### config.mk
export PLATFORM = ihp-sg13g2
export DESIGN_NAME = mcseq
export DESIGN_NICKNAME = d
export VERILOG_FILES = /design/src/rtl/mcseq.sv
export SDC_FILE = /design/constraint.sdc
export NUM_CORES = 1
export LEC_CHECK = 0
export BUFFER_PORTS_ARGS = -buffer_cell sg13g2_buf_2
export CAP_MARGIN = 20
export CORE_MARGIN = 20
export CORE_UTILIZATION = 45
export DETAILED_ROUTE_END_ITERATION = 16
export GPL_TIMING_DRIVEN = 0
export PLACE_DENSITY = 0.68
export SLEW_MARGIN = 20
export SYNTH_ARGS = -nofsm -noshare
export SYNTH_HDL_FRONTEND = slang
export SYNTH_SLANG_ARGS = --single-unit
### constraint.sdc
create_clock -name clk -period 1.1 [get_ports clk]
set_input_delay 0.055 -clock clk [delete_from_list [all_inputs] [get_ports clk]]
set_output_delay 0.055 -clock clk [all_outputs]
set_load 0.05 [all_outputs]
### src/rtl/mcseq.sv
// ---------------------------------------------------------------------------
// mcseq -- multi-cycle RISC-V style control sequencer.
//
// A Moore FSM that walks each instruction through fetch, decode and
// execute/memory/write-back steps. It drives the datapath multiplexer
// selects and the write strobes for a shared-memory multi-cycle CPU.
//
// Optional feature (compile-time macro MCSEQ_INSTRET_EN):
//   adds a 32-bit retired-instruction counter on output port instret.
//
// Ports
//   clk        in   rising-edge clock
//   reset      in   asynchronous, active-high reset
//   op         in   7-bit opcode of the latched instruction register
//   iszero     in   branch-taken condition from the datapath comparator
//   mem_ready  in   memory completes the current request this cycle
//   mem_req    out  memory request
//   mem_we     out  memory write enable
//   adrsrc     out  memory address select (0 = PC, 1 = ALUOut)
//   irwrite    out  instruction-register write strobe
//   pcwrite    out  PC write strobe
//   regwrite   out  register-file write strobe
//   alusrc_a   out  ALU A select (0 = PC, 1 = oldPC, 2 = rs1 latch)
//   alusrc_b   out  ALU B select (0 = rs2 latch, 1 = imm, 2 = constant 4)
//   aluop      out  ALU op (0 = add, 1 = sub/compare, 2 = decode funct)
//   resultsrc  out  result select (0 = ALUOut, 1 = mem data, 2 = ALU, 3 = imm)
//   illegal    out  sticky unsupported-opcode flag
//   state      out  current state encoding
//   instret    out  retired-instruction count (MCSEQ_INSTRET_EN only)
// ---------------------------------------------------------------------------
module mcseq (
  input  logic        clk,
  input  logic        reset,
  input  logic [6:0]  op,
  input  logic        iszero,
  input  logic        mem_ready,
  output logic        mem_req,
  output logic        mem_we,
  output logic        adrsrc,
  output logic        irwrite,
  output logic        pcwrite,
  output logic        regwrite,
  output logic [1:0]  alusrc_a,
  output logic [1:0]  alusrc_b,
  output logic [1:0]  aluop,
  output logic [1:0]  resultsrc,
  output logic        illegal,
  output logic [3:0]  state
`ifdef MCSEQ_INSTRET_EN
  ,
  output logic [31:0] instret
`endif
);

  localparam logic [6:0] OP_LOAD   = 7'b0000011;
  localparam logic [6:0] OP_STORE  = 7'b0100011;
  localparam logic [6:0] OP_RTYPE  = 7'b0110011;
  localparam logic [6:0] OP_ITYPE  = 7'b0010011;
  localparam logic [6:0] OP_BRANCH = 7'b1100011;
  localparam logic [6:0] OP_JAL    = 7'b1101111;
  localparam logic [6:0] OP_JALR   = 7'b1100111;
  localparam logic [6:0] OP_LUI    = 7'b0110111;
  localparam logic [6:0] OP_AUIPC  = 7'b0010111;

  // Code 14 is deliberately left out; the next-state default recovers it.
  typedef enum logic [3:0] {
    S_FETCH    = 4'd0,
    S_DECODE   = 4'd1,
    S_MEMADR   = 4'd2,
    S_MEMREAD  = 4'd3,
    S_MEMWB    = 4'd4,
    S_MEMWRITE = 4'd5,
    S_EXECR    = 4'd6,
    S_EXECI    = 4'd7,
    S_ALUWB    = 4'd8,
    S_BRANCH   = 4'd9,
    S_LINK     = 4'd10,
    S_JUMP     = 4'd11,
    S_LUI      = 4'd12,
    S_AUIPC    = 4'd13,
    S_TRAP     = 4'd15
  } state_t;

  // Per-state control word. fetch/branch mark the two states whose PC/IR
  // strobes are qualified by a live input rather than fixed by the state.
  typedef struct packed {
    logic       mem_req;
    logic       mem_we;
    logic       adrsrc;
    logic       fetch;
    logic       branch;
    logic       pcwrite;
    logic       regwrite;
    logic [1:0] alusrc_a;
    logic [1:0] alusrc_b;
    logic [1:0] aluop;
    logic [1:0] resultsrc;
  } ctrl_t;

  state_t state_q;
  state_t nxt;
  ctrl_t  ctrl_q;
  logic   illegal_q;

  function automatic state_t next_state(input state_t s, input logic [6:0] opc,
                                        input logic rdy);
    state_t n;
    // NOTE: default assignment first so every path assigns n; a path that
    // leaves it unassigned would infer a latch if this logic were in always_comb.
    n = S_FETCH;
    case (s)
      S_FETCH:    n = rdy ? S_DECODE : S_FETCH;
      S_DECODE: begin
        case (opc)
          OP_LOAD, OP_STORE: n = S_MEMADR;
          OP_RTYPE:          n = S_EXECR;
          OP_ITYPE:          n = S_EXECI;
          OP_BRANCH:         n = S_BRANCH;
          OP_JAL, OP_JALR:   n = S_LINK;
          OP_LUI:            n = S_LUI;
          OP_AUIPC:          n = S_AUIPC;
          default:           n = S_TRAP;
        endcase
      end
      S_MEMADR:   n = (opc == OP_LOAD) ? S_MEMREAD : S_MEMWRITE;
      S_MEMREAD:  n = rdy ? S_MEMWB : S_MEMREAD;
      S_MEMWB:    n = S_FETCH;
      S_MEMWRITE: n = rdy ? S_FETCH : S_MEMWRITE;
      S_EXECR:    n = S_ALUWB;
      S_EXECI:    n = S_ALUWB;
      S_ALUWB:    n = S_FETCH;
      S_BRANCH:   n = S_FETCH;
      S_LINK:     n = S_JUMP;
      S_JUMP:     n = S_FETCH;
      S_LUI:      n = S_FETCH;
      S_AUIPC:    n = S_ALUWB;
      S_TRAP:     n = S_TRAP;
      default:    n = S_FETCH;
    endcase
    return n;
  endfunction

  function automatic ctrl_t decode_ctrl(input state_t s, input logic [6:0] opc);
    ctrl_t c;
    c = '0;
    case (s)
      S_FETCH: begin
        c.mem_req   = 1'b1;
        c.fetch     = 1'b1;
        c.alusrc_b  = 2'd2;
        c.resultsrc = 2'd2;
      end
      S_MEMADR: begin
        c.alusrc_a = 2'd2;
        c.alusrc_b = 2'd1;
      end
      S_MEMREAD: begin
        c.mem_req = 1'b1;
        c.adrsrc  = 1'b1;
      end
      S_MEMWB: begin
        c.regwrite  = 1'b1;
        c.resultsrc = 2'd1;
      end
      S_MEMWRITE: begin
        c.mem_req = 1'b1;
        c.mem_we  = 1'b1;
        c.adrsrc  = 1'b1;
      end
      S_EXECR: begin
        c.alusrc_a = 2'd2;
        c.aluop    = 2'd2;
      end
      S_EXECI: begin
        c.alusrc_a = 2'd2;
        c.alusrc_b = 2'd1;
        c.aluop    = 2'd2;
      end
      S_ALUWB: c.regwrite = 1'b1;
      S_BRANCH: begin
        c.branch   = 1'b1;
        c.alusrc_a = 2'd2;
        c.aluop    = 2'd1;
      end
      S_LINK: begin
        c.alusrc_a  = 2'd1;
        c.alusrc_b  = 2'd2;
        c.resultsrc = 2'd2;
        c.regwrite  = 1'b1;
      end
      S_JUMP: begin
        // JAL targets oldPC+imm; JALR uses the rs1 value latched in DECODE,
        // so the LINK write to rd cannot corrupt it when rd == rs1.
        c.alusrc_a  = (opc == OP_JAL) ? 2'd1 : 2'd2;
        c.alusrc_b  = 2'd1;
        c.resultsrc = 2'd2;
        c.pcwrite   = 1'b1;
      end
      S_LUI: begin
        c.regwrite  = 1'b1;
        c.resultsrc = 2'd3;
      end
      S_AUIPC: begin
        c.alusrc_a = 2'd1;
        c.alusrc_b = 2'd1;
      end
      default: c = '0;
    endcase
    return c;
  endfunction

  assign nxt = next_state(state_q, op, mem_ready);

  // The control word is registered together with the state it belongs to,
  // so the selects come straight off flops.
  always_ff @(posedge clk or posedge reset) begin
    if (reset) begin
      // NOTE: non-blocking assignments for all state so every flop samples
      // pre-edge values regardless of statement order.
      state_q   <= S_FETCH;
      ctrl_q    <= decode_ctrl(S_FETCH, 7'd0);
      illegal_q <= 1'b0;
`ifdef MCSEQ_INSTRET_EN
      instret   <= 32'd0;
`endif
    end else begin
      state_q   <= nxt;
      ctrl_q    <= decode_ctrl(nxt, op);
      illegal_q <= illegal_q | (nxt == S_TRAP);
`ifdef MCSEQ_INSTRET_EN
      // Counts completed instructions; FETCH stalls do not retire anything.
      // Wraps naturally at 32 bits.
      if ((state_q != S_FETCH) && (nxt == S_FETCH))
        instret <= instret + 32'd1;
`endif
    end
  end

  // Strobes are masked by reset so nothing fires while reset is held, even
  // though the registered control word already shows the FETCH pattern.
  assign mem_req   = ctrl_q.mem_req  & ~reset;
  assign mem_we    = ctrl_q.mem_we   & ~reset;
  assign regwrite  = ctrl_q.regwrite & ~reset;
  assign irwrite   = ctrl_q.fetch & mem_ready & ~reset;
  assign pcwrite   = ((ctrl_q.fetch & mem_ready) | (ctrl_q.branch & iszero) |
                      ctrl_q.pcwrite) & ~reset;
  assign adrsrc    = ctrl_q.adrsrc;
  assign alusrc_a  = ctrl_q.alusrc_a;
  assign alusrc_b  = ctrl_q.alusrc_b;
  assign aluop     = ctrl_q.aluop;
  assign resultsrc = ctrl_q.resultsrc;
  assign illegal   = illegal_q;
  assign state     = state_q;

endmodule
# [Word-level counts from Yosys, hierarchy flattened]
# Index checks and enable logic that the tools add are counted.
[totals] ff_bits=20 latchBits=0 mem_bits_rw=0 mem_bits_ro=0 mem_count=0
[classes] n_addsub=0 mul=0 div_mod_pow=0 magnitude_cmp=0 n_eq_ne=31 shifts=0 muxes=18 bitwise=11 n_reduce_logical=14
[ops] op="$eq 4x4->1 const B" n=10
[ops] op="$pmux 4 s8" n=1
[ops] op="$eq 4x3->1 const B" n=7
[ops] op="$pmux 4 s7" n=1
[ops] op="$eq 7x6->1 const B" n=3
[ops] op="$eq 7x7->1 const B" n=3
[ops] op="$eq 4x2->1 const B" n=4
[ops] op="$eq 7x5->1 const B" n=2
[ops] op="$pmux 2 s3" n=2
[ops] op="$reduce_or 2->1" n=6
[ops] op="$reduce_or 4->1" n=3
[ops] op="$mux 3" n=3
[ops] op="$reduce_or 3->1" n=3
[ops] op="$logic_not 4->1" n=2
[ops] op="$mux 1" n=8
[ops] op="$pmux 2 s2" n=2
[ops] op="$and 1x1->1" n=7
[ops] op="$eq 7x2->1 const B" n=1
[ops] op="$eq 4x1->1 const B" n=1
[ops] op="$or 1x1->1" n=3
[ops] op="$mux 2" n=1
[ops] op="$not 1->1" n=1

# [Logic depth before layout (Yosys ltp)]
# Gate-level depths: netlist of run 1.
[logic_depth] depth_word=7 depth_mapped=9 ltp_nobuf=7

# [Worst setup path before layout of run 1]
# No wires, ideal clock.
[synth_path] kind="register to register" from="register state_q[3] (netlist: state[3])" to="register ctrl_q (netlist bit alusrc_a[1])" setup_time_ps=115 arrival_time_ps=1299 required_ps=985 slack_ps=-315 stages_incl_launch_ff=10 period_less_slack_ps=1415 cell_sequence="dfrbpq_1 -> buf_8 -> nor3_1 -> a221oi_1 -> o21ai_1 -> a221oi_1 -> buf_2 -> nor2b_2 -> nor2b_2 -> or3_1"
[synth_via] elab_chain_cells=6
[synth_lines] item="from (decl)" line="100" rtl="state_t state_q;"
[synth_lines] item="from (signal assigned)" line="227" rtl="state_q <= nxt;"
[synth_lines] item="$eq 4x4->1 or $eq 4x3->1 (tied branches)" line="111" rtl="case (s)"
[synth_lines] item="$reduce_or 3->1 (no line)"
[synth_lines] item="$pmux 4 s8 *" line="111"
[synth_lines] item="$eq 4x4->1, or another cell as far along" line="146" rtl="case (s)"
[synth_lines] item="$reduce_or 4->1 (no line) or $reduce_or 2->1 (tied branches)"
[synth_lines] item="$pmux 2 s3 *" line="146"
[synth_lines] item="to (signal assigned)" line="221" rtl="ctrl_q <= decode_ctrl(S_FETCH, 7'd0);"
[synth_lines] item="to (signal assigned)" line="228" rtl="ctrl_q <= decode_ctrl(nxt, op);"
[synth_lines] item="to (decl)" line="102" rtl="ctrl_t ctrl_q;"
# Mark *: on every way between the ends. The rest lies on a longest branch, timed or not.

# [Worst setup path in the final report of run 1]
# Ends and elaborated chain as after synthesis.

==> results of run 1 <==
-- per-stage QoR --
step | total power (uW) | setup WS (ns) | util | setup TNS (ns) | cell area, sq um
after detailed placement | 3280 | -0.355 | 0.579 | -4.35 | 2610
after CTS | 4030 | -0.207 | 0.662 | -2.39 | 2980
final | 4140 | -0.247 | 0.678 | -2.88 | 3060
after floorplan | 2850 | -0.176 | - | -1.43 | 2290
after global routing | 4370 | -0.298 | 0.678 | -3.92 | 3060
after global placement | 3230 | -0.220 | 0.564 | -2.06 | 2540
-- synthesized netlist by cell type (2+ instances only) --
cell,n
a21o_1,3
a21oi_1,6
a221oi_1,4
a22oi_1,2
and2_1,5
and3_1,3
and4_1,2
buf_1,8
buf_4,5
buf_8,3
dfrbpq_1,19
inv_1,11
nand2_1,9
nand2b_1,8
nand3_1,8
nand4_1,6
nor2_1,11
nor2_2,2
nor2b_1,8
nor2b_2,4
nor3_1,4
o21ai_1,8
or2_1,6
or2_2,2
-- worst max-delay path, delay by kind of cell (launching register included) --
kind,cells,cell delay (ns)
flip-flops,1,0.20
AO/OA/AOI/OAI,3,0.41
AND/OR/NAND/NOR,4,0.35
buffers and inverters,3,0.28
-- power groups by stage --
stage / combinational (uW) / clock [uW] / sequential [uW]
2_1_floorplan: 1310 / 0 / 1540
5_1_grt: 2610 / 371 / 1390
3_3_place_gp: 1820 / 0 / 1410
4_1_cts: 2300 / 348 / 1390
6_report: 2420 / 340 / 1380
3_5_place_dp: 1860 / 0 / 1420
-- how the worst min path moves through the flow --
stage	start	to	slack (ns)	depth (start not counted)
floorplan	reset	irwrite	0.18	1
global placement	illegal	illegal	0.27	1
detailed placement	illegal	illegal	0.28	1
CTS	mem_ready	resultsrc[0]	0.22	4
global route	mem_ready	resultsrc[0]	0.27	4
finish	mem_ready	resultsrc[0]	0.24	4
-- area by class of cell --
type / instances / area [sq um] / share of cell area
Multi-Input combinational cell: 106 / 1080 / 0.353
Sequential cell: 19 / 938 / 0.307
Timing Repair Buffer: 67 / 651 / 0.213
Buffer: 17 / 229 / 0.0748
Clock buffer: 7 / 87.1 / 0.0285
Inverter: 11 / 65.3 / 0.0214
Clock inverter: 1 / 5.44 / 0.00178
-- repair_timing --
item	CTS	global route
hold endpoints to repair	0	0
gates resized for setup	19	4
pin swaps	10	14
setup endpoints to repair	18	18
setup buffers	21	9
-- placed cells by master, fill, tap and decap left out, types with 2 or more instances in the layout --
master,instances
nand3_1,8
o21ai_1,8
and2_1,4
inv_2,3
nor3_2,2
and4_1,2
buf_2,37
nor2b_2,5
a22oi_1,2
nor2b_1,7
buf_8,6
or2_2,2
dfrbpq_1,15
dfrbpq_2,4
nor3_1,2
inv_1,9
a21o_1,3
buf_16,2
buf_1,37
a221oi_1,4
or2_1,6
and3_1,3
nor2_1,10
nand2_1,8
nand2b_1,8
nand4_1,6
buf_4,9
a21oi_1,5
nor2_2,3
and2_2,2
-- flip-flops by register name, summed over array words and instances (netlist names) --
name,flops
adrsrc,1
aluop,1
alusrc_a,2
alusrc_b,2
ctrl_q,6
illegal,1
resultsrc,2
state,4
-- layer usage --
metal,GRT usage,up-vias
Metal3,0.0888,48
Metal2,0.130,539
Metal4,0,0
Metal1,-,666
Metal5,0,-
-- kinds of logic after synthesis --
| family | after synthesis |
|---|---|
| AO/OA/AOI/OAI | 23 |
| XOR/XNOR | 1 |
| buffers and inverters | 28 |
| flip-flops | 19 |
| multiplexers | 2 |
| AND/OR/NAND/NOR | 80 |
==> metrics, run 1 <==
Synth Instances 153; row count 17; GRT Total Usage 0.0534; max-fanout violation count 0; crit path DAT 1.42 ns; Flop pwr share 0.334; max-cap viol count 0; routed vias/inst 5.50; number of global-route vias before repair 1254; slew margin rel. 0.915; RSZ-0062 raised after global routing yes; xor/xnor cell area share of the yosys netlist 0.00646; Reg-to-Reg Start state[3]; root buffer cell buf_4; I/O pin count 30; Die Span Y 111 um; syn nets 164; status finished with violations; simple logic cell fraction of the synthesized area 0.333; violations in the final reports setup timing; area share of the largest cell type after synthesis 0.414; min Tclk post-route 1.35 ns; Mapped Area 2250 sq um; Clk pwr share 0.082; nets 238; Ys Warns 1; core footprint 4500 sq um; post-synthesis compound-gate area fraction 0.109; Crit. Startpoint state[3]; post-route ant nets 0; Cell variety after synth 30; Metal4 wire length 172 um; Worst path slowest cell dfrbpq_2; proportion of layout cells with a drive suffix above 1 0.342; Inserted Clock Buffers 5; first-pass GRT wire length 7.52 mm; Inst Count DP 190; CP Class reg2reg; P&R area growth vs syn 35.9%; Int Power 2700 uW; die width 111 um; Worst EP required 1.17 ns; clk buf depth 2; PwrDens 1350 nW/um^2; Syn Area/Cell 14.7 sq um; highest routed layer Metal4; Max Slew Vio Count 0; CP Cell Sequence buf_8, buf_2, nor3_2, a221oi_1, o21ai_1, a221oi_1, buf_2, nor2b_2, nor2b_2, or3_1; post-synthesis register bit count 19; period utilisation layout 1.22; WL final 4.59 mm; Worst-Margin Slew 0.214 ns; largest family of logic cells by synthesized area simple AND/OR/NAND/NOR gates; crit path to alusrc_a[1]; CTS clk-pin slew, worst paths 0.04 ns; Area contributors post-synth dfrbpq_1 (41%), nor2_1 (3.6%), buf_4 (3.2%); crit-path max FO 6; max incr delay on CP 0.20 ns; Metal2 Wirelength 2.40 mm; register area share after synthesis 0.414; Sw Pwr 1440 uW; CP startpoint kind register; worst skew pair latency 0.18 ns; Fin. Hold Viols 0; Lkg Pwr 0.114 uW; initial antenna violation count 0; DRT iter0 DRCs 71; DPL Wire Length 3.36 mm; DR DRC count 0; global placer's final weighted congestion 0.503; largest net degree at the start of global routing 9; Via Count 1253; Setup crit end kind register; hold_buf cts 0; Sw Share 0.348; # diodes 0; die area 12300 sq um; Worst Hold Class in2reg; VDD IR max 15800 uV; Top FF cell, synth dfrbpq_1; combinational fraction of design power 0.584; input/output buffers 28; fin cells 228; initial cell density of the core 0.499; CTS tree done; # setup viols final 16; worst r2r dst alusrc_a[1]; routed wl Metal3 2.01 mm; Clock Skews 0.00269 ns; total clock sinks 19; total gr overflow 0; First-pass DRT Iterations 4; mux share of post-synthesis cell area 0.0169; Worst R2R Setup Slack -0.25 ns; Synth area leader dfrbpq_1; Final WS setup -0.247 ns; routed len/inst 20.1 um; worst hold-check slack 0.238 ns; H-tree Lvls 2; worst reg2reg path depth 10; tap cells 0; fmax 742 MHz; FILL cells 229
(Power assumes the default switching activity.)
==> run 2, diff against run 1 <==
Settings changed: PLACE_DENSITY 0.68 to 0.65.
Clock period 1.1 ns to 1.7 ns, I/O delays scaled along.
==> run 2 against run 1 <==
Clock power fell by 41%; maximum frequency decreased by 11%; total power fell by 44%; largest cell class unchanged; core utilization shrank 8.9 points; global-route usage shrank 0.40 points; first-iteration DRC count shrank 30%; the flow now finishes without violations.
==> metrics, run 2 (same netlist as run 1, synthesis figures left out) <==
die area 12300 sq um (unchanged); CP Class reg2reg; largest net degree at the start of global routing 9 (unchanged); global placer's final weighted congestion 0.500 (-0.70%); crit path DAT 1.58 ns (+0.16 ns); die width 111 um (unchanged); DRT iter0 DRCs 50 (-30%); RSZ-0062 raised after global routing no; Via Count 1113 (-11%); max FFs per register 6 (unchanged); Setup crit end kind register; max-fanout violation count 0 (unchanged); First-pass DRT Iterations 4 (unchanged); routed vias/inst 5.65 (+2.8%); Worst-Margin Slew 0.271 ns (+0.0574 ns); Lkg Pwr 0.130 uW (+14%); P&R area growth vs syn 18.2%; total clock sinks 19 (unchanged); Worst EP required 1.76 ns (+0.59 ns); CTS clk-pin slew, worst paths 0.04 ns (about the same); hold_buf cts 0 (unchanged); DPL Wire Length 3.34 mm (-0.71%); crit-path max FO 8 (+2); Die Span Y 111 um (unchanged); Inserted Clock Buffers 5 (unchanged); Setup WS pre-CTS 0.134 ns (+0.489 ns); H-tree Lvls 2 (unchanged); CP startpoint kind register; # setup viols final 0 (-16); Final WS setup 0.184 ns (+0.431 ns); Tot Pwr 2300 uW (-44%); PwrDens 866 nW/um^2 (-36%); max-cap viol count 0 (unchanged); tap cells 0 (unchanged); GRT Total Usage 0.0494 (-0.00404); Max Slew Vio Count 0 (unchanged); row count 17 (unchanged); min Tclk post-route 1.52 ns (+0.169 ns); worst skew pair latency 0.18 ns (about the same); commonest non-fill, non-tap cell in the layout buf_2; slew margin rel. 0.892 (-0.0229); Clock Skews 0.00121 ns (-0.00148 ns); Worst Hold Class in2reg; CTS tree done; routed wl Metal3 1.89 mm (-6.3%); status complete, no violations; commonest non-fill, non-tap cells in the layout buf_2 (31), dfrbpq_1 (19), buf_1 (16); initial cell density of the core 0.499 (unchanged); first-pass GRT wire length 6.78 mm (-10%); core footprint 4500 sq um (unchanged); Metal4 wire length 32 um (-81%); routed len/inst 21.0 um (+4.2%); initial antenna violation count 0 (unchanged); nets 209 (-12%); Metal2 Wirelength 2.21 mm (-7.9%); total gr overflow 0 (unchanged); WL final 4.13 mm (-10%); post-route ant nets 0 (unchanged); Inst Count DP 190 (unchanged); setup TNS 0 ns (+2.88 ns); VDD IR max 6510 uV (-59%); period utilisation layout 0.892 (-0.333); number of global-route vias before repair 1140 (-9.1%); Biggest register ctrl_q; input/output buffers 28 (unchanged); DR DRC count 0 (unchanged); clk buf depth 2 (unchanged); fmax 660 MHz (-11%); I/O pin count 30 (unchanged); fin cells 197 (-14%); root buffer cell buf_4; Fin. Hold Viols 0 (unchanged); # diodes 0 (unchanged); proportion of layout cells with a drive suffix above 1 0.274 (-0.0680)
==> run 2: changes by cell type in the layout (fill, tap and decap cells not counted), sizes merged <==
| cell | previous run | this run |
|---|---|---|
| buf | 91 | 60 |
==> run 2: layout make-up <==
cell class,count,area (sq um)
fill,252,1850
sequential,19,931
clock buffer,5,72.6
inverter,11,59.9
clock inverter,1,5.44
timing repair buffer,38,330
multi-input combinational,106,1050
buffer,17,210
==> run 2: final timing paths <==
check / endpoint / startpoint / slack [ns] / cells after the start
worst max-delay path: alusrc_a[0] / state[3] / 0.18 / 10
worst min-delay path: ctrl_q[8] / mem_ready / 0.22 / 5
worst max register to register: alusrc_a[0] / state[3] / 0.18 / 10
worst min register to register: illegal / illegal / 0.31 / 1
max in group asynchronous: alusrc_a[0] / reset / 1.15 / 4
min in group asynchronous: ctrl_q[9] / reset / 0.27 / 3
==> run 2: repair_timing <==
item,CTS,global route
setup endpoints to repair,0,7
resized for setup,0,2
setup buffers,0,1
==> run 2: power by group <==
group          internal, uW  total [uW]  switching [uW]
Sequential              846         894            47.9
Clock                   109         200            89.9
Combinational           513        1210             694
Total                  1470        2300             832
==> run 2: through the flow <==
| step | area (sq um) | util | hold slack (ns) |
|---|---|---|---|
| 2_1_floorplan | 2250 | - | 0.278 |
| 3_3_place_gp | 2500 | 0.556 | 0.275 |
| 6_report | 2660 | 0.590 | 0.220 |
| 5_1_grt | 2660 | 0.590 | 0.253 |
| 3_5_place_dp | 2570 | 0.570 | 0.281 |
| 4_1_cts | 2650 | 0.587 | 0.210 |
==> run 2: worst max-delay path, cell delays in order (launching register included) <==
cell	delay [ns]
dfrbpq_1	0.23
buf_8	0.10
buf_2	0.11
nor3_1	0.07
a221oi_1	0.20
o21ai_1	0.08
a221oi_1	0.14
buf_2	0.14
and2_1	0.16
nand3_1	0.11
nand3_1	0.06
==> run 2: routing by layer <==
| layer | vias up | GRT usage | share of wire |
|---|---|---|---|
| Metal4 | 0 | 0 | 0.0077 |
| Metal5 | - | 0 | 0 |
| Metal3 | 14 | 0.0806 | 0.46 |
| Metal1 | 606 | - | - |
| Metal2 | 493 | 0.122 | 0.54 |
==> run 3, diff against run 2 <==
Settings changed: CTS_BUF_LIST from default to sg13g2_buf_16.
==> run 3 against run 2 <==
First-iteration DRC count shrank 12%; maximum frequency grew 0.63%; final area grew 5.5%; clock power grew to 2.8 times the previous value; total power grew 16%; worst hold slack gained 0.055 ns; final cell count shrank 0.51%; core utilization grew 3.3 points; combinational power is essentially flat; largest cell class unchanged; highest routed layer unchanged.
==> metrics, run 3 (same netlist as run 1, synthesis figures left out) <==
status complete, no violations; P&R area growth vs syn 24.7%; Worst Hold Class in2reg; initial cell density of the core 0.499 (unchanged); global placer's final weighted congestion 0.500 (unchanged); post-route ant nets 0 (unchanged); First-pass DRT Iterations 4 (unchanged); I/O pin count 30 (unchanged); Lkg Pwr 0.125 uW (-3.4%); Worst-Margin Slew 0.266 ns (-0.00534 ns); nets 208 (-0.48%); clk buf depth 2 (unchanged); core footprint 4500 sq um (unchanged); Post-CTS Setup Bufs 0 (unchanged); setup TNS 0 ns (unchanged); DR DRC count 0 (unchanged); crit path DAT 1.52 ns (-0.06 ns); H-tree Lvls 2 (unchanged); Setup WS pre-CTS 0.134 ns (unchanged); Max Slew Vio Count 0 (unchanged); number of global-route vias before repair 1134 (-0.53%); row count 17 (unchanged); die area 12300 sq um (unchanged); placement-stage cell area 2570 sq um (unchanged); initial antenna violation count 0 (unchanged); routed len/inst 21.2 um (+0.90%); # setup viols final 0 (unchanged); die width 111 um (unchanged); total gr overflow 0 (unchanged); GRT Total Usage 0.0511 (+0.00168); slew margin rel. 0.894 (+0.00213); Fin. Hold Viols 0 (unchanged); max-cap viol count 0 (unchanged); Via Count 1109 (-0.36%); proportion of layout cells with a drive suffix above 1 0.276 (+0.00140); hold_buf cts 0 (unchanged); Worst R2R Setup Slack 0.19 ns (about the same); worst reg2reg path depth 10 (unchanged); Sw Share 0.329 (-0.0325); Int Power 1790 uW (+22%); Sw Pwr 876 uW (+5.3%); DRT iter0 DRCs 44 (-12%); fmax 664 MHz (+0.63%); Biggest register ctrl_q; root buffer cell buf_16; WL final 4.15 mm (+0.39%); CTS clk-pin slew, worst paths 0.02 ns (-0.02 ns); crit-path max FO 8 (unchanged); Worst EP required 1.71 ns (-0.05 ns); first-pass GRT wire length 6.85 mm (+1.2%); VDD IR max 13800 uV (+110%); CTS tree done; Worst Hold Depth 5 (unchanged); Setup crit end kind register; largest net degree at the start of global routing 9 (unchanged); CP Class reg2reg; worst skew pair latency 0.13 ns (-0.05 ns); combinational fraction of design power 0.450 (-0.075); Clk pwr share 0.213 (+0.126); max-fanout violation count 0 (unchanged); Clock Skews 0.000718 ns (-0.000493 ns); CP startpoint kind register; Final Cell Area 2800 sq um (+5.5%); RSZ-0062 raised after global routing no; input/output buffers 28 (unchanged); Die Span Y 111 um (unchanged); total clock sinks 19 (unchanged); Resize count post-CTS 0 (unchanged); tap cells 0 (unchanged); min Tclk post-route 1.51 ns (-0.00945 ns); PwrDens 950 nW/um^2 (+9.6%); # diodes 0 (unchanged); Final WS setup 0.193 ns (+0.00945 ns); commonest non-fill, non-tap cell in the layout buf_2; Inserted Clock Buffers 5 (unchanged); period utilisation layout 0.886 (-0.00556); commonest non-fill, non-tap cells in the layout buf_2 (31), dfrbpq_1 (19), buf_1 (15); Flop pwr share 0.337 (-0.052); max FFs per register 6 (unchanged); DPL Wire Length 3.34 mm (unchanged); routed vias/inst 5.66 (+0.15%)
-- run 3: changes by cell type in the layout (fill, tap and decap cells not counted), sizes merged --
cell and delta:
buf -1
-- run 3: path summary, 6_finish.rpt --
path,start,endpoint
min,mem_ready,ctrl_q[8]
max reg2reg,state[3],alusrc_a[0]
min reg2reg,illegal,illegal
max in group asynchronous,reset,alusrc_a[0]
max,state[3],alusrc_a[0]
min in group asynchronous,reset,resultsrc[1]
-- run 3: cell type report --
type,instances,area (sq um)
inverter,11,59.9
fill,242,1700
clock inverter,1,5.44
sequential,19,931
multi-input combinational,106,1050
timing repair buffer,37,323
clock buffer,5,227
buffer,17,210
-- run 3: power by group through the flow --
stage	combinational, uW	clock, uW	sequential, uW
3_5_place_dp	1190	0	903
4_1_cts	1200	575	898
2_1_floorplan	831	0	984
3_3_place_gp	1160	0	898
5_1_grt	1300	592	906
6_report	1200	568	896
-- run 3: metrics by stage --
step	util	hold WS, ns	cells	power, uW
5_1_grt	0.622	0.301	196	2800
4_1_cts	0.622	0.262	196	2670
3_3_place_gp	0.556	0.275	181	2060
3_5_place_dp	0.570	0.281	190	2090
6_report	0.622	0.276	196	2660
2_1_floorplan	-	0.278	153	1810
-- run 3: critical path, stage by stage (launching register included) --
cell and delay, ns:
dfrbpq_1 0.22, buf_8 0.10, buf_2 0.11, nor3_1 0.07, a221oi_1 0.18, o21ai_1 0.08, a221oi_1 0.14, buf_2 0.15
and2_1 0.16, nand3_1 0.10, nand3_1 0.06
-- run 3: metal layers --
layer	vias up	wire length [um]	GRT usage
Metal1	604	-	-
Metal2	481	2200	0.129
Metal4	0	63	0
Metal5	-	0	0
Metal3	24	1890	0.0815
